===== src/rtl/led_pkg.sv =====
// rtl/led_pkg.sv - shared state/mode encodings and pattern seeds for the LED sequencer
package led_pkg;

    typedef enum logic [1:0] {
        ST_IDLE  = 2'd0,
        ST_RUN   = 2'd1,
        ST_PAUSE = 2'd2
    } state_e;

    typedef enum logic [1:0] {
        MODE_ROL = 2'd0,
        MODE_ROR = 2'd1,
        MODE_BNC = 2'd2,
        MODE_CNT = 2'd3
    } mode_e;

    localparam logic DIR_LEFT  = 1'b0;
    localparam logic DIR_RIGHT = 1'b1;

    // Starting LED image for a mode; caller truncates to its bank width w.
    function automatic logic [63:0] mode_seed(input mode_e mode, input int unsigned w);
        case (mode)
            MODE_ROR: mode_seed = 64'd1 << (w - 32'd1);
            MODE_CNT: mode_seed = 64'd0;
            default:  mode_seed = 64'd1;
        endcase
    endfunction

endpackage


===== src/rtl/led_prescaler.sv =====
// rtl/led_prescaler.sv - step-tick prescaler with run/hold/clear control
//
// Ports:
//   mclk, rst_n : clock, asynchronous active-low reset
//   en          : count this cycle (RUN and not being stopped)
//   clr         : force count to zero (takes priority over en)
//   speed       : period select, period = DIV_BASE << speed cycles
//   tick        : high for the cycle in which the count sits at its terminal value
module led_prescaler #(
    parameter int DIV_BASE = 50000000,
    parameter int CW       = 32
) (
    input  logic       mclk,
    input  logic       rst_n,
    input  logic       en,
    input  logic       clr,
    input  logic [1:0] speed,
    output logic       tick
);

    logic [CW-1:0] cnt_q;
    logic [CW-1:0] cnt_d;
    logic [CW-1:0] term;

    assign term = (CW'(DIV_BASE) << speed) - CW'(1);
    assign tick = en & ~clr & (cnt_q == term);

    always_comb begin
        cnt_d = cnt_q;
        if (clr) begin
            cnt_d = '0;
        end else if (en) begin
            cnt_d = tick ? '0 : cnt_q + CW'(1);
        end
    end

    always_ff @(posedge mclk or negedge rst_n) begin
        if (!rst_n) begin
            cnt_q <= '0;
        end else begin
            cnt_q <= cnt_d;
        end
    end

endmodule


===== src/rtl/led_seq_ctrl.sv =====
// rtl/led_seq_ctrl.sv - run/pause LED pattern sequencer with synchronised board inputs
//
// Ports:
//   mclk, rst_n          : clock, asynchronous active-low reset
//   swt[1:0]             : pattern mode select (async)
//   spd[1:0]             : speed select, tick period DIV_BASE << spd (async)
//   btn_start, btn_stop  : start/resume and pause/clear buttons (async, active-high)
//   led[W-1:0]           : LED pattern
//   tick                 : one-cycle pulse per pattern step
//   busy                 : state != IDLE
//   state[1:0]           : current FSM state
module led_seq_ctrl
    import led_pkg::*;
#(
    parameter int W        = 8,
    parameter int DIV_BASE = 50000000,
    parameter int CW       = 32
) (
    input  logic         mclk,
    input  logic         rst_n,
    input  logic [1:0]   swt,
    input  logic [1:0]   spd,
    input  logic         btn_start,
    input  logic         btn_stop,
    output logic [W-1:0] led,
    output logic         tick,
    output logic         busy,
    output logic [1:0]   state
);

    // Input synchronisers: {swt, spd, btn_start, btn_stop} as one bundle.
    logic [5:0] in_m_q, in_m_d;
    logic [5:0] in_s_q, in_s_d;
    logic [1:0] btn_h_q, btn_h_d;   // previous synchronised button levels
    logic [1:0] btn_p_q, btn_p_d;   // registered rising-edge pulses {start, stop}

    logic [1:0] swt_s;
    logic [1:0] spd_s;
    logic       start_p;
    logic       stop_p;

    always_comb begin
        in_m_d  = {swt, spd, btn_start, btn_stop};
        in_s_d  = in_m_q;
        btn_h_d = in_s_q[1:0];
        btn_p_d = in_s_q[1:0] & ~btn_h_q;
    end

    assign swt_s   = in_s_q[5:4];
    assign spd_s   = in_s_q[3:2];
    assign start_p = btn_p_q[1];
    assign stop_p  = btn_p_q[0];

    // Sequencer state.
    state_e       state_q, state_d;
    logic [W-1:0] led_q, led_d;
    logic         dir_q, dir_d;
    mode_e        mode_q, mode_d;
    logic [1:0]   speed_q, speed_d;

    logic         pre_en;
    logic         pre_clr;
    logic         tick_w;

    // Stop wins over everything, so a stop pulse in RUN freezes the count and
    // swallows a tick that would otherwise land on the same cycle.
    assign pre_en  = (state_q == ST_RUN) & ~stop_p;
    assign pre_clr = ((state_q != ST_RUN) && (state_q != ST_PAUSE)) ||
                     ((state_q == ST_PAUSE) && stop_p);

    led_prescaler #(
        .DIV_BASE (DIV_BASE),
        .CW       (CW)
    ) u_prescaler (
        .mclk  (mclk),
        .rst_n (rst_n),
        .en    (pre_en),
        .clr   (pre_clr),
        .speed (speed_q),
        .tick  (tick_w)
    );

    // Next pattern image for the latched mode.
    logic [W-1:0] adv_led;
    logic         adv_dir;

    always_comb begin
        adv_led = led_q;
        adv_dir = dir_q;
        case (mode_q)
            MODE_ROL: adv_led = {led_q[W-2:0], led_q[W-1]};
            MODE_ROR: adv_led = {led_q[0], led_q[W-1:1]};
            MODE_BNC: begin
                // Direction flips on the same step that reaches an end bit.
                if (dir_q == DIR_LEFT) begin
                    adv_led = led_q << 1;
                    if (adv_led[W-1]) adv_dir = DIR_RIGHT;
                end else begin
                    adv_led = led_q >> 1;
                    if (adv_led[0]) adv_dir = DIR_LEFT;
                end
            end
            default:  adv_led = led_q + W'(1);
        endcase
    end

    always_comb begin
        state_d = state_q;
        led_d   = led_q;
        dir_d   = dir_q;
        mode_d  = mode_q;
        speed_d = speed_q;
        case (state_q)
            ST_IDLE: begin
                led_d = '0;
                dir_d = DIR_LEFT;
                if (start_p && !stop_p) begin
                    state_d = ST_RUN;
                    mode_d  = mode_e'(swt_s);
                    speed_d = spd_s;
                    led_d   = W'(mode_seed(mode_e'(swt_s), W));
                end
            end
            ST_RUN: begin
                if (stop_p) begin
                    state_d = ST_PAUSE;
                end else if (tick_w) begin
                    speed_d = spd_s;
                    if (swt_s != mode_q) begin
                        // Mode switch replaces the step with the new seed.
                        mode_d = mode_e'(swt_s);
                        led_d  = W'(mode_seed(mode_e'(swt_s), W));
                        dir_d  = DIR_LEFT;
                    end else begin
                        led_d = adv_led;
                        dir_d = adv_dir;
                    end
                end
            end
            ST_PAUSE: begin
                if (stop_p) begin
                    state_d = ST_IDLE;
                    led_d   = '0;
                    dir_d   = DIR_LEFT;
                end else if (start_p) begin
                    state_d = ST_RUN;
                end
            end
            default: begin
                state_d = ST_IDLE;
                led_d   = '0;
                dir_d   = DIR_LEFT;
            end
        endcase
    end

    always_ff @(posedge mclk or negedge rst_n) begin
        if (!rst_n) begin
            in_m_q  <= '0;
            in_s_q  <= '0;
            btn_h_q <= '0;
            btn_p_q <= '0;
            state_q <= ST_IDLE;
            led_q   <= '0;
            dir_q   <= DIR_LEFT;
            mode_q  <= MODE_ROL;
            speed_q <= '0;
        end else begin
            in_m_q  <= in_m_d;
            in_s_q  <= in_s_d;
            btn_h_q <= btn_h_d;
            btn_p_q <= btn_p_d;
            state_q <= state_d;
            led_q   <= led_d;
            dir_q   <= dir_d;
            mode_q  <= mode_d;
            speed_q <= speed_d;
        end
    end

    assign led   = led_q;
    assign tick  = tick_w;
    assign busy  = (state_q != ST_IDLE);
    assign state = state_q;

endmodule


===== config.mk =====
export PLATFORM = asap7
export DESIGN_NAME = led_seq_ctrl
export DESIGN_NICKNAME = d
export VERILOG_FILES = /design/src/rtl/led_pkg.sv /design/src/rtl/led_prescaler.sv /design/src/rtl/led_seq_ctrl.sv
export SDC_FILE = /design/constraint.sdc
export NUM_CORES = 1
export LEC_CHECK = 0
export ABC_AREA = 1
export BUFFER_PORTS_ARGS = -buffer_cell BUFx2_ASAP7_75t_R
export CORE_AREA = 1 1 13.8 17.1
export CORNER = WC
export CTS_BUF_LIST = BUFx8_ASAP7_75t_R
export CTS_CLUSTER_DIAMETER = 40
export DETAILED_ROUTE_END_ITERATION = 10
export DIE_AREA = 0 0 14.8 18.1
export GPL_ROUTABILITY_DRIVEN = 0
export GPL_TIMING_DRIVEN = 0
export PLACE_DENSITY = 0.52
export SYNTH_ARGS = -nofsm -noshare
export SYNTH_HDL_FRONTEND = slang
export SYNTH_HIERARCHICAL = 1
export SYNTH_MINIMUM_KEEP_SIZE = 0
export SYNTH_SLANG_ARGS = --single-unit

===== constraint.sdc =====
# times in ps, capacitances in fF
create_clock -name mclk -period 1140 [get_ports mclk]
set_clock_uncertainty 5 [all_clocks]
set_input_delay 228 -clock mclk [delete_from_list [all_inputs] [get_ports mclk]]
set_output_delay 228 -clock mclk [all_outputs]
set_load 2 [all_outputs]

===== asap7_excerpts/config.mk =====
# Excerpt of asap7/config.mk
# The design's config.mk overrides what is set with ?=.
export DONT_USE_CELLS          = *x1p*_ASAP7* *xp*_ASAP7*
export DONT_USE_CELLS          += SDF* ICG*
export IO_PLACER_H             ?= M4
export IO_PLACER_V             ?= M5
export MIN_ROUTING_LAYER       ?= M2
export MIN_CLK_ROUTING_LAYER   ?= M4
export MAX_ROUTING_LAYER       ?= M7

===== asap7_excerpts/tech.lef =====
# Excerpt of asap7/lef/asap7_tech_1x_201209.lef
LAYER M2
  TYPE ROUTING ;
  DIRECTION HORIZONTAL ;
  WIDTH 0.018 ;
  PITCH 0.045 0.036 ;
END M2
LAYER M3
  TYPE ROUTING ;
  DIRECTION VERTICAL ;
  PITCH 0.036 ;
  WIDTH 0.018 ;
END M3
LAYER M4
  TYPE ROUTING ;
  DIRECTION HORIZONTAL ;
  PITCH 0.048 ;
  WIDTH 0.024 ;
END M4
LAYER M5
  TYPE ROUTING ;
  DIRECTION VERTICAL ;
  PITCH 0.048 ;
  WIDTH 0.024 ;
END M5
LAYER M6
  TYPE ROUTING ;
  DIRECTION HORIZONTAL ;
  PITCH 0.064 ;
  WIDTH 0.032 ;
END M6
LAYER M7
  TYPE ROUTING ;
  DIRECTION VERTICAL ;
  PITCH 0.064 ;
  WIDTH 0.032 ;
  TYPE ROUTING ;
  DIRECTION VERTICAL ;
END M7
# Excerpt of asap7/lef/asap7sc7p5t_28_R_1x_220121a.lef
SITE asap7sc7p5t
  CLASS CORE ;
  SIZE 0.054 BY 0.270 ;
END asap7sc7p5t

===== asap7_excerpts/setRC.tcl =====
# Excerpt of asap7/setRC.tcl
# kohm/um and fF/um, for estimates until the routed wires are extracted.
set_layer_rc -layer M2 -resistance 4.62311E-02 -capacitance 1.84542E-01
set_layer_rc -layer M3 -resistance 3.63251E-02 -capacitance 1.53955E-01
set_layer_rc -layer M4 -resistance 2.03083E-02 -capacitance 1.89434E-01
set_layer_rc -layer M5 -resistance 1.93005E-02 -capacitance 1.71593E-01
set_layer_rc -layer M6 -resistance 1.18619E-02 -capacitance 1.76146E-01
set_layer_rc -layer M7 -resistance 1.25311E-02 -capacitance 1.47030E-01
set_wire_rc -signal -resistance 3.23151E-02 -capacitance 1.73323E-01
set_wire_rc -clock -resistance 5.13971E-02 -capacitance 1.44549E-01

===== asap7_excerpts/cells.lib =====
/* Parts of the Liberty data used for synthesis and timing (excerpt, values as in the source).
   Cells: for some kinds of gate, the type with the most total area after synthesis of the first
   run. It also covers part of the worst setup path after synthesis of the first run. Some of that
   path's arcs have their delay table, with only the index points near the path's slews and loads.
   The other tables are samples, cut to their first index points. Units and nominal conditions, the
   same in each file, are given once. Everything else is left out. */
/* asap7/lib/NLDM/asap7sc7p5t_INVBUF_RVT_SS_nldm_220122.lib.gz */
library (asap7sc7p5t_INVBUF_RVT_SS_nldm_211120) {
  delay_model : table_lookup;
  capacitive_load_unit (1,ff);
  leakage_power_unit : "1pW";
  time_unit : "1ps";
  voltage_unit : "1V";
  nom_temperature : 100;
  nom_voltage : 0.63;
  operating_conditions (PVT_0P63V_100C) {
    process : 1;
    temperature : 100;
    voltage : 0.63;
  }
  lu_table_template (delay_template_7x7_x1) {
    variable_1 : input_net_transition;
    variable_2 : total_output_net_capacitance;
  }
  cell (BUFx4f_ASAP7_75t_R) {
    area : 0.11664;
    pin (Y) {
      direction : output;
      function : "A";
      max_capacitance : 184.32;
      timing () {
        related_pin : "A";
        timing_sense : positive_unate;
        timing_type : combinational;
        cell_rise (delay_template_7x7_x1) {
          index_1 ("20, 40, 80");
          index_2 ("5.76, 11.52");
          values ( \
            "34.0013, 43.5841", \
            "40.6857, 50.2583", \
            "50.3963, 60.1132" \
          );
        }
      }
    }
    pin (A) {
      direction : input;
      capacitance : 0.948612;
    }
  }
  cell (INVx4_ASAP7_75t_R) {
    area : 0.08748;
    pin (Y) {
      direction : output;
      function : "!A";
      max_capacitance : 184.32;
      timing () {
        related_pin : "A";
        timing_sense : negative_unate;
        timing_type : combinational;
        cell_rise (delay_template_7x7_x1) {
          index_1 ("20, 40, 80");
          index_2 ("2.88, 5.76");
          values ( \
            "14.5135, 19.4828", \
            "19.2144, 26.0585", \
            "25.3503, 34.9555" \
          );
        }
      }
    }
    pin (A) {
      direction : input;
      capacitance : 2.17094;
    }
  }
}
/* asap7/lib/NLDM/asap7sc7p5t_OA_RVT_SS_nldm_211120.lib.gz */
library (asap7sc7p5t_OA_RVT_SS_nldm_211120) {
  cell (OAI21x1_ASAP7_75t_R) {
    area : 0.11664;
    leakage_power () {
      value : 1909.21;
    }
    pin (Y) {
      direction : output;
      function : "(!A1 * !A2) + (!B)";
      max_capacitance : 46.08;
    }
    pin (A1) {
      direction : input;
      capacitance : 1.02824;
    }
    pin (A2) {
      direction : input;
      capacitance : 0.874367;
    }
    pin (B) {
      direction : input;
      capacitance : 1.16756;
    }
  }
}
/* asap7/lib/NLDM/asap7sc7p5t_SEQ_RVT_SS_nldm_220123.lib */
library (asap7sc7p5t_SEQ_RVT_SS_nldm_220123) {
  lu_table_template (delay_template_7x7) {
    variable_1 : input_net_transition;
    variable_2 : total_output_net_capacitance;
  }
  power_lut_template (passive_power_template_7x1) {
    variable_1 : input_transition_time;
  }
  cell (DFFASRHQNx1_ASAP7_75t_R) {
    area : 0.37908;
    leakage_power () {
      value : 4004.39;
    }
    pin (QN) {
      direction : output;
      function : "IQN";
      max_capacitance : 46.08;
      timing () {
        related_pin : "CLK";
        timing_sense : non_unate;
        timing_type : rising_edge;
        cell_fall (delay_template_7x7) {
          index_1 ("5, 10");
          index_2 ("2.88, 5.76");
          values ( \
            "103.894, 124.444", \
            "105.75, 126.286" \
          );
        }
      }
    }
    pin (CLK) {
      direction : input;
      capacitance : 0.433982;
      internal_power () {
        when : "(!D * !RESETN * !SETN * !QN)";
        rise_power (passive_power_template_7x1) {
          index_1 ("5, 10");
          values ( \
            "0.212268, 0.210696" \
          );
        }
      }
    }
    pin (D) {
      direction : input;
      capacitance : 0.527811;
    }
    pin (RESETN) {
      direction : input;
      capacitance : 0.704025;
    }
    pin (SETN) {
      direction : input;
      capacitance : 1.02641;
    }
    ff (IQN,IQNN) {
      clear : "!SETN";
      clocked_on : "CLK";
      next_state : "!D";
      preset : "!RESETN";
    }
  }
}
/* asap7/lib/NLDM/asap7sc7p5t_SIMPLE_RVT_SS_nldm_211120.lib.gz */
library (asap7sc7p5t_SIMPLE_RVT_SS_nldm_211120) {
  lu_table_template (delay_template_7x7_x1) {
    variable_1 : input_net_transition;
    variable_2 : total_output_net_capacitance;
  }
  power_lut_template (power_template_7x7_x1) {
    variable_1 : input_transition_time;
    variable_2 : total_output_net_capacitance;
  }
  cell (NAND2x1_ASAP7_75t_R) {
    area : 0.08748;
    leakage_power () {
      value : 1019.9;
    }
    pin (Y) {
      direction : output;
      function : "(!A) + (!B)";
      max_capacitance : 46.08;
      internal_power () {
        related_pin : "B";
        rise_power (power_template_7x7_x1) {
          index_1 ("5, 10");
          index_2 ("0.72, 1.44, 2.88");
          values ( \
            "0.154834, 0.159677, 0.1632", \
            "0.148475, 0.154539, 0.158739" \
          );
        }
      }
    }
    pin (A) {
      direction : input;
      capacitance : 0.924899;
    }
    pin (B) {
      direction : input;
      capacitance : 0.924444;
    }
  }
  cell (NAND2x2_ASAP7_75t_R) {
    area : 0.1458;
    pin (Y) {
      direction : output;
      function : "(!A) + (!B)";
      max_capacitance : 92.16;
      timing () {
        related_pin : "A";
        timing_sense : negative_unate;
        timing_type : combinational;
        cell_rise (delay_template_7x7_x1) {
          index_1 ("10, 20, 40");
          index_2 ("1.44, 2.88");
          values ( \
            "16.5753, 21.4107", \
            "20.1572, 24.9434", \
            "26.9107, 32.4294" \
          );
        }
      }
    }
    pin (A) {
      direction : input;
      capacitance : 1.79122;
    }
    pin (B) {
      direction : input;
      capacitance : 1.91095;
    }
  }
  cell (NOR2x1_ASAP7_75t_R) {
    area : 0.08748;
    leakage_power () {
      value : 1352.53;
    }
    pin (Y) {
      direction : output;
      function : "(!A * !B)";
      max_capacitance : 46.08;
      timing () {
        related_pin : "A";
        timing_sense : negative_unate;
        timing_type : combinational;
        cell_fall (delay_template_7x7_x1) {
          index_1 ("20, 40");
          index_2 ("1.44, 2.88, 5.76");
          values ( \
            "21.118, 28.2535, 42.3532", \
            "28.3449, 35.9602, 49.8647" \
          );
        }
      }
    }
    pin (A) {
      direction : input;
      capacitance : 0.940205;
    }
    pin (B) {
      direction : input;
      capacitance : 0.955654;
    }
  }
  cell (NOR2x2_ASAP7_75t_R) {
    area : 0.1458;
    pin (Y) {
      direction : output;
      function : "(!A * !B)";
      max_capacitance : 92.16;
      timing () {
        related_pin : "B";
        timing_sense : negative_unate;
        timing_type : combinational;
        cell_fall (delay_template_7x7_x1) {
          index_1 ("10, 20, 40");
          index_2 ("2.88, 5.76, 11.52, 23.04");
          values ( \
            "15.7406, 22.9417, 36.9486, 64.8714", \
            "19.4243, 26.5561, 40.7421, 68.6444", \
            "25.9905, 34.0992, 48.1849, 76.2921" \
          );
        }
      }
    }
    pin (A) {
      direction : input;
      capacitance : 1.81013;
    }
    pin (B) {
      direction : input;
      capacitance : 1.92722;
    }
  }
}

== Word level (Yosys, flattened, before mapping) ==
Index checks and enable logic that the tools add are counted.

* Input bits: 8
* Output and inout port bits: 12
* Flip-flop bits (word level): 63

* Mux-type cells: 35
* Equality and inequality tests: 18
* Bitwise operators: 7
* Add/subtract/negate cells: 3
* Reductions and logical operators: 15
* Shift operators: 1

{| class="wikitable"
|+ Operators with widths
! kind !! number
|-
| $mux 32 || 3
|-
| $mux 8 || 6
|-
| $pmux 8 s3 || 2
|-
| $add 32x1->32 const B || 1
|-
| $eq 32x32->1 || 1
|-
| $shl 26x2->32 const A || 1
|-
| $sub 32x2->32 const B || 1
|-
| $mux 2 || 11
|-
| $pmux 8 s2 || 1
|-
| $ne 2x2->1 const B || 5
|-
| $add 8x1->8 const B || 1
|-
| $mux 1 || 8
|-
| $pmux 2 s2 || 2
|-
| $reduce_and 4->1 || 2
|-
| $eq 2x1->1 const B || 3
|-
| $eq 2x2->1 const B || 3
|-
| $ne 2x1->1 const B || 3
|-
| $pmux 2 s3 || 1
|-
| $reduce_and 3->1 || 2
|-
| $reduce_bool 2->1 || 3
|-
| $reduce_and 5->1 || 1
|-
| $logic_not 2->1 || 2
|-
| $and 1x1->1 || 3
|-
| $logic_and 1x1->1 || 3
|-
| other kinds (9) || 10
|}

== Longest topological paths before layout ==
Gate-level depths: netlist of the first run.

* Depth in word-level cells: 9
* Gate-level depth with buffers: 18
* Depth with buffers taken out: 16

== Modules after synthesis ==
Netlist of the first run, hierarchy kept.

{| class="wikitable"
|+ By module, submodules not included
! module !! cells an instance !! area each (um^2) !! seq. area each (um^2) !! instances
|-
| led_prescaler || 327 || 41.626 || 12.131 || 1
|-
| led_seq_ctrl || 183 || 25.967 || 11.751 || 1
|}

== Worst setup path after synthesis of the first run ==
No wires, ideal clock.

* Kind: flip-flop to output port
* From: reg state_q[1] (netlist: state[1])
* To: out tick
* Stages on the path, launching flop included: 12
* Buffers on the path: 1
* Data arrival time: 414.4 ps
* Path slack: 492.6 ps
* Cells stage by stage: DFFASRHQNx1 > INVx4 > NOR2x2 > NOR2x1 > BUFx4f > NOR2x1 > NAND3x2 > INVx2 > NAND2x1 > NOR2x1 > NAND2x2 > NOR2x1

* Cells in the longest elaborated chain, start to end: 6

{| class="wikitable"
|+ RTL lines
! item !! line !! source
|-
| start: declaration || led_seq_ctrl.sv:55 || <nowiki>state_e state_q, state_d;</nowiki>
|-
| start signal: assignment || led_seq_ctrl.sv:173 || <nowiki>state_q <= state_d;</nowiki>
|-
| $ne 2x1->1, or another cell as far along || led_seq_ctrl.sv:68 || <nowiki>assign pre_clr = ((state_q != ST_RUN) && (state_q != ST_PAUSE)) ||</nowiki>
|-
| $logic_and 1x1->1 (on tied branches) || led_seq_ctrl.sv:68, led_seq_ctrl.sv:69 ||
|-
| $logic_or 1x1->1 (*) || led_seq_ctrl.sv:68 ||
|-
| named net pre_clr || led_seq_ctrl.sv:62 || <nowiki>logic pre_clr;</nowiki>
|-
| $not 1->1 (*) || led_prescaler.sv:26 || <nowiki>assign tick = en & ~clr & (cnt_q == term);</nowiki>
|-
| $and 1x1->1 (*) (2 in series) || led_prescaler.sv:26 ||
|-
| end: declaration || led_seq_ctrl.sv:26 || <nowiki>output logic tick,</nowiki>
|}

Mark *: on every way through the listed nets, which the timed path passes. The rest lies on a longest branch.

== Final worst setup path of the first run ==
Ends and elaborated chain as after synthesis.

== The excerpt's cells in the synthesized netlist of the first run ==
{| class="wikitable"
|+ Instances and area
! cell !! number !! area of all instances (um^2)
|-
| DFFASRHQNx1 || 63 || 23.882
|-
| NAND2x1 || 80 || 6.998
|-
| NOR2x1 || 72 || 6.299
|-
| OAI21x1 || 30 || 3.499
|-
| NOR2x2 || 14 || 2.041
|-
| NAND2x2 || 10 || 1.458
|-
| BUFx4f || 2 || 0.233
|-
| INVx4 || 2 || 0.175
|-
| other types (27) || 237 || 23.007
|-
| all cells || 510 || 67.593
|}

== Cell delays on the worst setup path before layout of the first run ==
No wires, ideal clock.

* Kind: flip-flop to output port
* Launch clock arrival: 0.0 ps

{| class="wikitable"
|+ Arcs
! cell !! timing arc !! edge in and out !! input transition (ps) !! load capacitance (fF) !! cell delay (ps)
|-
| DFFASRHQNx1 || CLK to QN || rise to fall || 0.0 || 4.49 || 113.5
|-
| INVx4 || A to Y || fall to rise || 75.1 || 4.48 || 29.7
|-
| NOR2x2 || B to Y || rise to fall || 36.1 || 7.14 || 36.0
|-
| NOR2x1 || A to Y || fall to rise || 56.9 || 0.95 || 26.2
|-
| BUFx4f || A to Y || rise to rise || 27.9 || 6.57 || 38.0
|-
| NOR2x1 || A to Y || rise to fall || 29.4 || 3.01 || 32.5
|-
| NAND3x2 || A to Y || fall to rise || 39.7 || 2.02 || 28.2
|-
| INVx2 || A to Y || rise to fall || 44.7 || 0.92 || 15.6
|-
| NAND2x1 || B to Y || fall to rise || 15.6 || 0.91 || 17.3
|-
| NOR2x1 || A to Y || rise to fall || 25.0 || 1.73 || 24.4
|-
| NAND2x2 || A to Y || fall to rise || 27.2 || 1.83 || 24.0
|-
| NOR2x1 || B to Y || rise to fall || 26.6 || 2.89 || 29.0
|}

* Data arrival time: 414.4 ps
* Required time: 907.0 ps
* Path slack: 492.6 ps

==> metrics.md, run 1 <==
| Metric | Value |
|---|---|
| Mapped Avg Cell Area | ~0.13 um^2 |
| Total track usage | 0.0618 |
| Share of layout cells above drive strength 1 | 0.232 |
| Crit path capture type | output pin |
| Cts repair resizes | 0 |
| CTS tree | built |
| Non-filler cells, final | 726 |
| Clock sinks | 63 |
| Reg-to-reg critical path startpoint | state[1] |
| Max incr delay on CP | 126 ps |
| Die Area | 268 um^2 |
| Core Area | 203 um^2 |
| Die Y | 18.1 um |
| Ports | 20 |
| First-pass GRT wire length | 2070 um |
| Antenna-violating nets left | 0 |
| Ys Warns | 33 |
| Drt first pass iters | 3 |
| CTS Hold Buffers Added | 0 |
| Total gr overflow | 0 |
| Mapped Cells | 510 |
| Clock Path Buffers | 2 |
| Launch point of the worst hold path | in_m_q[1] |
| Actual slew at the worst max-slew pin | roughly 120 ps |
| CP Max Fanout | 6 |
| First DRT Iteration DRCs | 95 |
| Crit path required time | 907 ps |
| Clk Latency, worst-skew pair | 76 ps |
| Tcrit/Tclk final | 0.701 |
| Initial core utilization | 0.333 |
| Overall routed net length | 1250 um |
| # rows | 59 |
| R2R setup slack | 463 ps |
| Leak | 764 nW |
| Vias post-DR | 4277 |
| Max-cap viol count | 0 |
| Dpl hpwl | 986 um |
| Via/cell ratio | 5.89 |
| CP most frequent cell | NOR2x1 |
| Final Setup Violations | 0 |
| CTS H-tree depth | 3 |
| Synth area leader | DFFASRHQNx1 |
| Fin Setup TNS | 0 ps |
| CP arrival | 566 ps |
| Sequential share of the synthesized area | 0.353 |
| CTS clk-pin slew, worst paths | roughly 24 ps |
| Clk Tree Root Cell | BUFx8 |
| RR Endpoint | led[0] |
| Max Clk Rate | 1.25 GHz |
| Layout fillers | 1055 |
| P per Cell Area | 2130 nW/um^2 |
| Hold path depth | 1 |
| Hold Path Sink | in_s_q[1] |
| P&R area growth vs syn | 15.3% |
| Status | complete, no violations |
| Fin crit period | 799 ps |
| Final core occ | 0.384 |
| Synth area leaders | DFFASRHQNx1 (35%), NAND2x1 (10%), NOR2x1 (9.3%), OAI21x1 (5.2%), INVx1 (4.3%) |
| Number of global-route vias before repair | about 4200 |
| Fin nets | just over 600 |
| Routed WL per cell | approximately 1.7 um |
| Fin. Hold Viols | 0 |
| Port Buffers | 19 |
| Register-to-Register Path Depth | 18 |
| Die width | about 15 um |
| Critical path class | reg -> out |
| Cell Chain, Critical Path | INVx4, NOR2x2, NOR2x1, BUFx4f, NOR2x1, NAND3x2, INVx2, NAND2x1, NOR2x1, NAND2x2, NOR2x1, BUFx2 |
| Worst relative slew slack | 0.613 |
| Worst hold-check path type | reg -> reg |
| RSZ-0062 raised after global routing | false |
| Postcts setup bufs | 0 |
| Placed insts | 710 |
| Largest net degree at the start of global routing | 26 |
| Slew Limit Fails | 0 |
| Synth top area share | 0.353 |
| Peak supply drop | between 600 and 700 uV |
| Critical Path Start Type | flop |
| Antenna Cells | 0 |
| DRC errors left | 0 |
| #FFs+latches synth | 63 |
| Post-synth cell types | 35 |
| Mapped Area | 67.6 um^2 |
| Slowest CP cell | DFFASRHQNx1 |
| CTS Buf Count | 9 |
cell type report:
cell class / instances / area [um^2] / share of cell area
plain buffers: 17 / 2.39 / 0.0307
well taps: 118 / 3.44 / 0.0442
flip-flops and latches: 63 / 23.9 / 0.306
clock inverters: 6 / 0.437 / 0.00561
clock buffers: 10 / 1.75 / 0.0225
multi-input cells: 346 / 37.3 / 0.479
repair buffers: 21 / 2.04 / 0.0262
inverters: 82 / 3.94 / 0.0505
tie cells: 63 / 2.76 / 0.0354
critical path, delay by kind of cell (launching register included):
| kind | cells | cell delay [ps] |
|---|---|---|
| AND/OR/NAND/NOR | 8 | 233 |
| flip-flops | 1 | 126 |
| buffers and inverters | 4 | 126 |
metrics by stage:
step	power (mW)	worst slack, ps	area, um^2	hold WS [ps]
2_1_floorplan	0.110	493	70.3	62.2
3_3_place_gp	0.121	423	75.1	62.6
3_5_place_dp	0.121	425	75.7	62.9
4_1_cts	0.168	334	77.9	62.6
5_1_grt	0.173	310	77.9	64.0
6_report	0.166	341	77.9	62.7
layout by cell type, fill, tap and decap left out, types with 9 or more instances in the layout:
cell and n:
BUFx8 10, OA21x2 9, TIEHIx1 63, AND3x1 17, XOR2x2 11, NAND2x2 10, NOR3x1 12, AND2x2 22
NOR2x1 72, NOR2x2 14, BUFx2 24, AOI21x1 21, INVx1 67, INVx2 11, OAI21x1 30, DFFASRHQNx1 63
AO21x1 9, NAND3x1 17, NAND2x1 80
how the worst max path moves through the flow:
stage	from	to	slack, ps	depth (start not counted)
after global placement	state[1]	tick	423	12
after floorplan	state[1]	tick	493	11
after global routing	state[1]	tick	310	12
after CTS	state[1]	tick	334	12
after detailed placement	state[1]	tick	425	12
final	state[1]	tick	341	12
synthesized netlist by cell type:
| cell type | n |
|---|---|
| NAND2x1 | 80 |
| NAND3x1 | 17 |
| XOR2x2 | 11 |
| BUFx12f | 5 |
| AO21x1 | 9 |
| AOI22x1 | 3 |
| AOI211x1 | 3 |
| OA21x2 | 9 |
| INVx3 | 4 |
| NOR2x2 | 14 |
| NAND2x2 | 10 |
| XNOR2x2 | 2 |
| OAI21x1 | 30 |
| DFFASRHQNx1 | 63 |
| INVx2 | 10 |
| AOI21x1 | 21 |
| AO22x1 | 1 |
| BUFx4f | 2 |
| NOR2x1 | 72 |
| OA211x2 | 1 |
| OR2x2 | 1 |
| BUFx6f | 1 |
| AND3x1 | 17 |
| BUFx2 | 6 |
| INVx4 | 2 |
| OAI22x1 | 3 |
| NOR3x1 | 12 |
| NAND3x2 | 1 |
| INVx1 | 66 |
| BUFx3 | 3 |
| OR3x1 | 3 |
| AND4x1 | 3 |
| TIEHIx1 | 2 |
| AND3x2 | 1 |
| AND2x2 | 22 |
cells by family (layout without fill, tap and decap cells):
| group | after synthesis | after routing | synth area share |
|---|---|---|---|
| other | 2 | 63 | 0.00129 |
| buffers and inverters | 99 | 136 | 0.0936 |
| XOR/XNOR | 13 | 13 | 0.0308 |
| flip-flops | 63 | 63 | 0.353 |
| AO/OA/AOI/OAI | 80 | 80 | 0.138 |
| AND/OR/NAND/NOR | 253 | 253 | 0.383 |
sequential cells by signal (all words and copies together), names as in the netlist, 2 cells and up:
| name | count |
|---|---|
| btn_h_q | 2 |
| btn_p_q | 2 |
| in_m_q | 6 |
| in_s_q | 6 |
| led | 8 |
| mode_q | 2 |
| speed_q | 2 |
| state | 2 |
| u_prescaler/cnt_q | 32 |
power breakdown:
part / switching (mW) / total (mW) / internal, mW
logic: 0.0474 / 0.0767 / 0.0287
registers: 0.00368 / 0.0434 / 0.0396
clock network: 0.0209 / 0.0458 / 0.0249
total: 0.0720 / 0.166 / 0.0932
per-layer routing:
layer | GRT usage | up-vias | routed length [um]
M3 | 0.138 | 101 | 689
M6 | 0 | 0 | 0
M7 | 0 | - | 0
M2 | 0.130 | 2453 | 486
M1 | - | 1702 | -
M4 | 0.0156 | 21 | 57
M5 | 0.0155 | 0 | 21
(Power assumes the default switching activity.)
==> run 2, diff against run 1 <==
==> constraint.sdc (replaced) <==
# times in ps, capacitances in fF
create_clock -name mclk -period 740 [get_ports mclk]
set_clock_uncertainty 5 [all_clocks]
set_input_delay 148 -clock mclk [delete_from_list [all_inputs] [get_ports mclk]]
set_output_delay 148 -clock mclk [all_outputs]
set_load 2 [all_outputs]
==> metrics.md, run 2 (synthesized netlist as in run 1, its figures left out) <==
| Metric | Value |
|---|---|
| CTS tree | built |
| Crit path launch | state[1] |
| Core Area | 203 um^2 (unchanged) |
| Total gr overflow | 0 (unchanged) |
| Max incr delay on CP | 118 ps (-7 ps) |
| First-pass GRT wire length | 2070 um (unchanged) |
| Initial core utilization | 0.333 (unchanged) |
| Max-cap viol count | 0 (unchanged) |
| # rows | 59 (unchanged) |
| RSZ-0062 raised after global routing | false |
| Actual slew at the worst max-slew pin | 124 ps (+0.0000153 ps) |
| Tot Pwr | 256 uW (+54%) |
| Worst hold-check path type | reg -> reg |
| Die Y | 18.1 um (unchanged) |
| Max FFs per register | 32 (unchanged) |
| Slowest CP cell | DFFASRHQNx1 |
| Final Cell Area | 78.1 um^2 (+0.26%) |
| Most frequent cells in the layout | NAND2x1 (80), NOR2x1 (71), INVx1 (67), DFFASRHQNx1 (63), TIEHIx1 (63) |
| Share of layout cells above drive strength 1 | 0.236 (+0.00416) |
| CTS Hold Buffers Added | 0 (unchanged) |
| Clk Latency, worst-skew pair | 76 ps (about the same) |
| Crit path depth | 12 (unchanged) |
| Leak | 768 nW (+0.47%) |
| Crit path required time | 587 ps (-320 ps) |
| Max Clk Rate | 1.43 GHz |
| Routed WL per cell | 1.72 um (-0.20%) |
| Buf/Inv on CP | 4 (unchanged) |
| Tcrit/Tclk final | 0.945 |
| Fin. Hold Viols | 0 (unchanged) |
| Antenna Cells | 0 (unchanged) |
| CP most frequent cell | NOR2x1 |
| Register-to-Register Path Depth | 18 (unchanged) |
| Largest net degree at the start of global routing | 26 (unchanged) |
| Post-Place Cell Area | 75.7 um^2 (unchanged) |
| Non-filler cells, final | 728 (+0.28%) |
| Pre-CTS WS | 65.2 ps (-359 ps) |
| Reg-to-reg critical path startpoint | state[1] |
| Slew Limit Fails | 0 (unchanged) |
| Layout fillers | 1056 (+0.095%) |
| Most used routing layer | M3 |
| Worst relative slew slack | 0.613 (unchanged) |
| Critical path class | reg -> out |
| Via/cell ratio | 5.90 (about the same) |
| Fin nets | 613 (+0.33%) |
| Placed insts | 710 (unchanged) |
| DRC errors left | 0 (unchanged) |
| Total track usage | 0.0618 (unchanged) |
| Setup WS post-layout | 40.8 ps (-300 ps) |
| Die width | 14.8 um (unchanged) |
| Vias post-DR | 4292 (+0.35%) |
| Peak supply drop | 1010 uV (+54%) |
| R2R setup slack | 83 ps (-380 ps) |
| CTS H-tree depth | 3 (unchanged) |
| Clock sinks | 63 (unchanged) |
| FF+latch area | 23.9 um^2 (unchanged) |
| M2 Usage GRT | 0.130 (unchanged) |
| RR Endpoint | led[0] |
| Top reg by flops | u_prescaler/cnt_q |
| Crit path capture type | output pin |
| Clock Path Buffers | 2 (unchanged) |
| P per Cell Area | 3270 nW/um^2 (+54%) |
| CP arrival | 546 ps (-20 ps) |
| Antenna-violating nets left | 0 (unchanged) |
| CTS clk-pin slew, worst paths | 24 ps (about the same) |
| CTS Buf Count | 9 (unchanged) |
| CP Max Fanout | 6 (unchanged) |
| Fin Setup TNS | 0 ps (unchanged) |
| Commonest non-fill, non-tap cell in the layout | NAND2x1 |
| Overall routed net length | 1260 um (about the same) |
| M4 GRT Util | 0.0156 (unchanged) |
| GR Util M3 | 0.138 (unchanged) |
| Fin crit period | 699 ps |
| Port Buffers | 19 (unchanged) |
| First DRT Iteration DRCs | 88 (-7.4%) |
| Hold WS | 62.8 ps (+0.0882 ps) |
| Final Setup Violations | 0 (unchanged) |
| Final core occ | 0.385 (+0.00101) |
| Number of global-route vias before repair | 4173 (unchanged) |
| Dpl hpwl | 986 um (unchanged) |
| Cell Chain, Critical Path | INVx4, NOR2x2, NOR2x1, BUFx4f, NOR2x2, NAND3x2, INVx2, NAND2x1, NOR2x1, NAND2x2, NOR2x1, BUFx2 |
| Multi-input combinational cell area | 37.4 um^2 (+0.16%) |
| Clk Tree Root Cell | BUFx8 |
| Drt first pass iters | 3 (unchanged) |
| Die Area | 268 um^2 (unchanged) |
| Critical Path Start Type | flop |
| CP endpoint | tick |
| P&R area growth vs syn | 15.6% |
| Status | complete, no violations |
| Delay-heaviest family, CP | simple AND/OR/NAND/NOR gates |
| Ports | 20 (unchanged) |
run 2: cell types whose count changed in the layout (fill, tap and decap cells not counted), sizes merged:
cell	before	now
BUF	48	50
run 2: area by class of cell:
| type | instances | share of cell area |
|---|---|---|
| multi-input combinational | 346 | 0.478 |
| sequential | 63 | 0.306 |
| inverter | 82 | 0.0504 |
| tap | 118 | 0.0440 |
| tie | 63 | 0.0353 |
| buffer | 17 | 0.0306 |
| timing repair buffer | 23 | 0.0280 |
| clock buffer | 10 | 0.0224 |
| clock inverter | 6 | 0.00560 |
run 2: worst min-delay path by stage:
stage	to	cells past startpoint	slack (ps)	startpoint
after floorplan	in_s_q[0]	1	62	in_m_q[0]
after global placement	in_s_q[1]	1	63	in_m_q[1]
after detailed placement	in_s_q[4]	1	63	in_m_q[4]
after CTS	in_s_q[4]	1	63	in_m_q[4]
after global routing	in_m_q[5]	1	60	swt[1]
final	in_s_q[4]	1	63	in_m_q[4]
run 2: per-layer routing:
metal	part of all wire	routed length (um)
M4	0.044	55
M7	0	0
M5	0.017	21
M3	0.55	690
M2	0.39	487
M6	0	0
run 2: power by group:
group / switching (mW) / total (mW) / internal, mW
sequential: 0.00560 / 0.0668 / 0.0611
combinational: 0.0734 / 0.119 / 0.0446
clock: 0.0321 / 0.0704 / 0.0383
run 2: repair_timing:
action,CTS,global route
setup endpoints to repair,0,1
resized for setup,0,1
setup buffers,0,2
==> run 3, diff against run 2 <==
--- a/config.mk
+++ b/config.mk
@@ -15,7 +15,7 @@
 export DIE_AREA = 0 0 14.8 18.1
 export GPL_ROUTABILITY_DRIVEN = 0
 export GPL_TIMING_DRIVEN = 0
-export PLACE_DENSITY = 0.52
+export PLACE_DENSITY = 0.53
 export SYNTH_ARGS = -nofsm -noshare
 export SYNTH_HDL_FRONTEND = slang
 export SYNTH_HIERARCHICAL = 1
==> constraint.sdc (replaced) <==
# times in ps, capacitances in fF
create_clock -name mclk -period 590 [get_ports mclk]
set_clock_uncertainty 5 [all_clocks]
set_input_delay 118 -clock mclk [delete_from_list [all_inputs] [get_ports mclk]]
set_output_delay 118 -clock mclk [all_outputs]
set_load 2 [all_outputs]
==> metrics.md, run 3 (synthesized netlist as in run 1, its figures left out) <==
| Metric | Value |
|---|---|
| Top reg by flops | u_prescaler/cnt_q |
| Fin crit period | 593 ps |
| Total gr overflow | 0 (unchanged) |
| CTS tree | built |
| CTS H-tree depth | 3 (unchanged) |
| RR Endpoint | led[0] |
| Number of global-route vias before repair | 4296 (+2.9%) |
| Violated checks | setup timing |
| Critical Path Start Type | flop |
| Hold WS | 36.8 ps (-26.0 ps) |
| CTS Hold Buffers Added | 0 (unchanged) |
| Routed WL per cell | 1.70 um (-1.3%) |
| Largest net degree at the start of global routing | 29 (+12%) |
| Initial core utilization | 0.333 (unchanged) |
| R2R setup slack | 0.2 ps (-83 ps) |
| Max-cap viol count | 0 (unchanged) |
| Launch point of the worst hold path | swt[0] |
| Critical path class | reg -> out |
| Status | complete, but fails checks |
| Max FFs per register | 32 (unchanged) |
| Final Setup Violations | 1 (+1) |
| P per Cell Area | 4150 nW/um^2 (+27%) |
| Port Buffers | 19 (unchanged) |
| Fin nets | 635 (+3.6%) |
| CP Max Fanout | 4 (-2) |
| First DRT Iteration DRCs | 103 (+17%) |
| Total track usage | 0.0632 (+0.00138) |
| Final Cell Area | 81.0 um^2 (+3.6%) |
| Commonest non-fill, non-tap cell in the layout | NAND2x1 |
| Worst relative slew slack | 0.670 (+0.0565) |
| Peak supply drop | 1250 uV (+23%) |
| Max Clk Rate | 1.69 GHz |
| First-pass GRT wire length | 2110 um (+1.7%) |
| Most frequent cells in the layout | NAND2x1 (74), NOR2x1 (69), INVx1 (65), DFFASRHQNx1 (63), TIEHIx1 (63) |
| Dpl hpwl | 1000 um (+1.7%) |
| Final core occ | 0.399 (+0.0139) |
| DRC errors left | 0 (unchanged) |
| RSZ-0062 raised after global routing | true |
| CTS Buf Count | 9 (unchanged) |
| Clk Tree Root Cell | BUFx8 |
| Share of layout cells above drive strength 1 | 0.282 (+0.0456) |
| P&R area growth vs syn | 19.8% |
| Post-Place Cell Area | 75.9 um^2 (+0.19%) |
| Core Area | 203 um^2 (unchanged) |
| Actual slew at the worst max-slew pin | 106 ps (-18.1 ps) |
| Non-filler cells, final | 750 (+3.0%) |
| Placed insts | 710 (unchanged) |
| CTS clk-pin slew, worst paths | 22 ps (-2 ps) |
| Worst hold-check path type | in -> reg |
| Tcrit/Tclk final | 1.01 |
| Via/cell ratio | 5.77 (-2.2%) |
| Die Y | 18.1 um (unchanged) |
| Die Area | 268 um^2 (unchanged) |
| Hold Path Sink | in_m_q[4] |
| Vias post-DR | 4325 (+0.77%) |
| # rows | 59 (unchanged) |
| CP arrival | 470 ps (-76 ps) |
| Clock Path Buffers | 2 (unchanged) |
| Ports | 20 (unchanged) |
| Fin. Hold Viols | 0 (unchanged) |
| Overall routed net length | 1280 um (+1.7%) |
| Drt first pass iters | 4 (+1) |
| Crit path required time | 467 ps (-120 ps) |
| Layout fillers | 1044 (-1.1%) |
| Clk Latency, worst-skew pair | 78 ps (+2 ps) |
| Hold path depth | 1 (unchanged) |
| Slew Limit Fails | 0 (unchanged) |
| Setup WS post-layout | -3.11 ps (-43.9 ps) |
| Clock sinks | 63 (unchanged) |
| Die width | 14.8 um (unchanged) |
| Leak | 828 nW (+7.9%) |
| Crit path capture type | output pin |
| Antenna-violating nets left | 0 (unchanged) |
| Reg-to-reg critical path startpoint | state[1] |
| Register-to-Register Path Depth | 18 (unchanged) |
| Antenna Cells | 0 (unchanged) |
run 3: cell types whose count changed in the layout (fill, tap and decap cells not counted), moves of 5 or more:
cell / before / now
NAND2x1: 80 / 74
BUFx6f: 1 / 6
NAND2x2: 10 / 16
BUFx2: 26 / 42
run 3: worst max-delay path, stage by stage (launching register included):
cell and delay [ps]:
DFFASRHQNx1 113, INVx4 26, AND3x4 43, NOR2x2 21, NOR2x2 23, NAND3x2 23, INVx2 16, NAND2x1 21
NOR2x1 24, NAND2x2 26, NOR2x2 23, BUFx6f 32
run 3: per-layer routing:
metal | GRT usage | wire length [um]
M5 | 0.0171 | 25
M3 | 0.144 | 724
M4 | 0.0160 | 45
M7 | 0 | 0
M2 | 0.127 | 480
M6 | 0 | 0
run 3: worst max-delay path by stage:
stage / slack, ps / from / end
2_1_floorplan: -14 / state[1] / led[0]
3_3_place_gp: -46 / state[1] / led[0]
3_5_place_dp: -46 / state[1] / led[0]
4_1_cts: -33 / state[1] / tick
5_1_grt: -32 / state[1] / tick
6_report: -3 / state[1] / tick
run 3: final cells by class:
type,instances,area (um^2),share of cell area
Tap cell,118,3.44,0.0425
Inverter,82,4.01,0.0495
Clock inverter,4,0.233,0.00288
Tie cell,63,2.76,0.0340
Buffer,16,2.27,0.0281
Timing Repair Buffer,46,4.20,0.0519
Clock buffer,12,2.10,0.0259
Sequential cell,63,23.9,0.295
Multi-Input combinational cell,346,38.1,0.470
run 3: metrics by stage:
stage | worst slack [ps] | total power [mW] | TNS [ps]
6_report | -3.11 | 0.336 | -3.11
5_1_grt | -31.5 | 0.351 | -241
4_1_cts | -33.1 | 0.336 | -148
3_5_place_dp | -45.5 | 0.234 | -342
3_3_place_gp | -45.8 | 0.232 | -326
2_1_floorplan | -14.1 | 0.213 | -37.4
run 3: repair_timing:
action / 4_1_cts / 5_1_grt
gates cloned: 1 / 0
setup buffers: 13 / 11
pin swaps: 5 / 11
resized for setup: 16 / 5
endpoints found under the setup margin: 14 / 17
run 3: power breakdown:
part	switching [mW]	total [mW]	leakage, nW	internal (mW)
sequential	0.00686	0.0836	128	0.0766
combinational	0.0961	0.159	658	0.0625
clock	0.0377	0.0929	42.4	0.0551
total	0.141	0.336	828	0.194
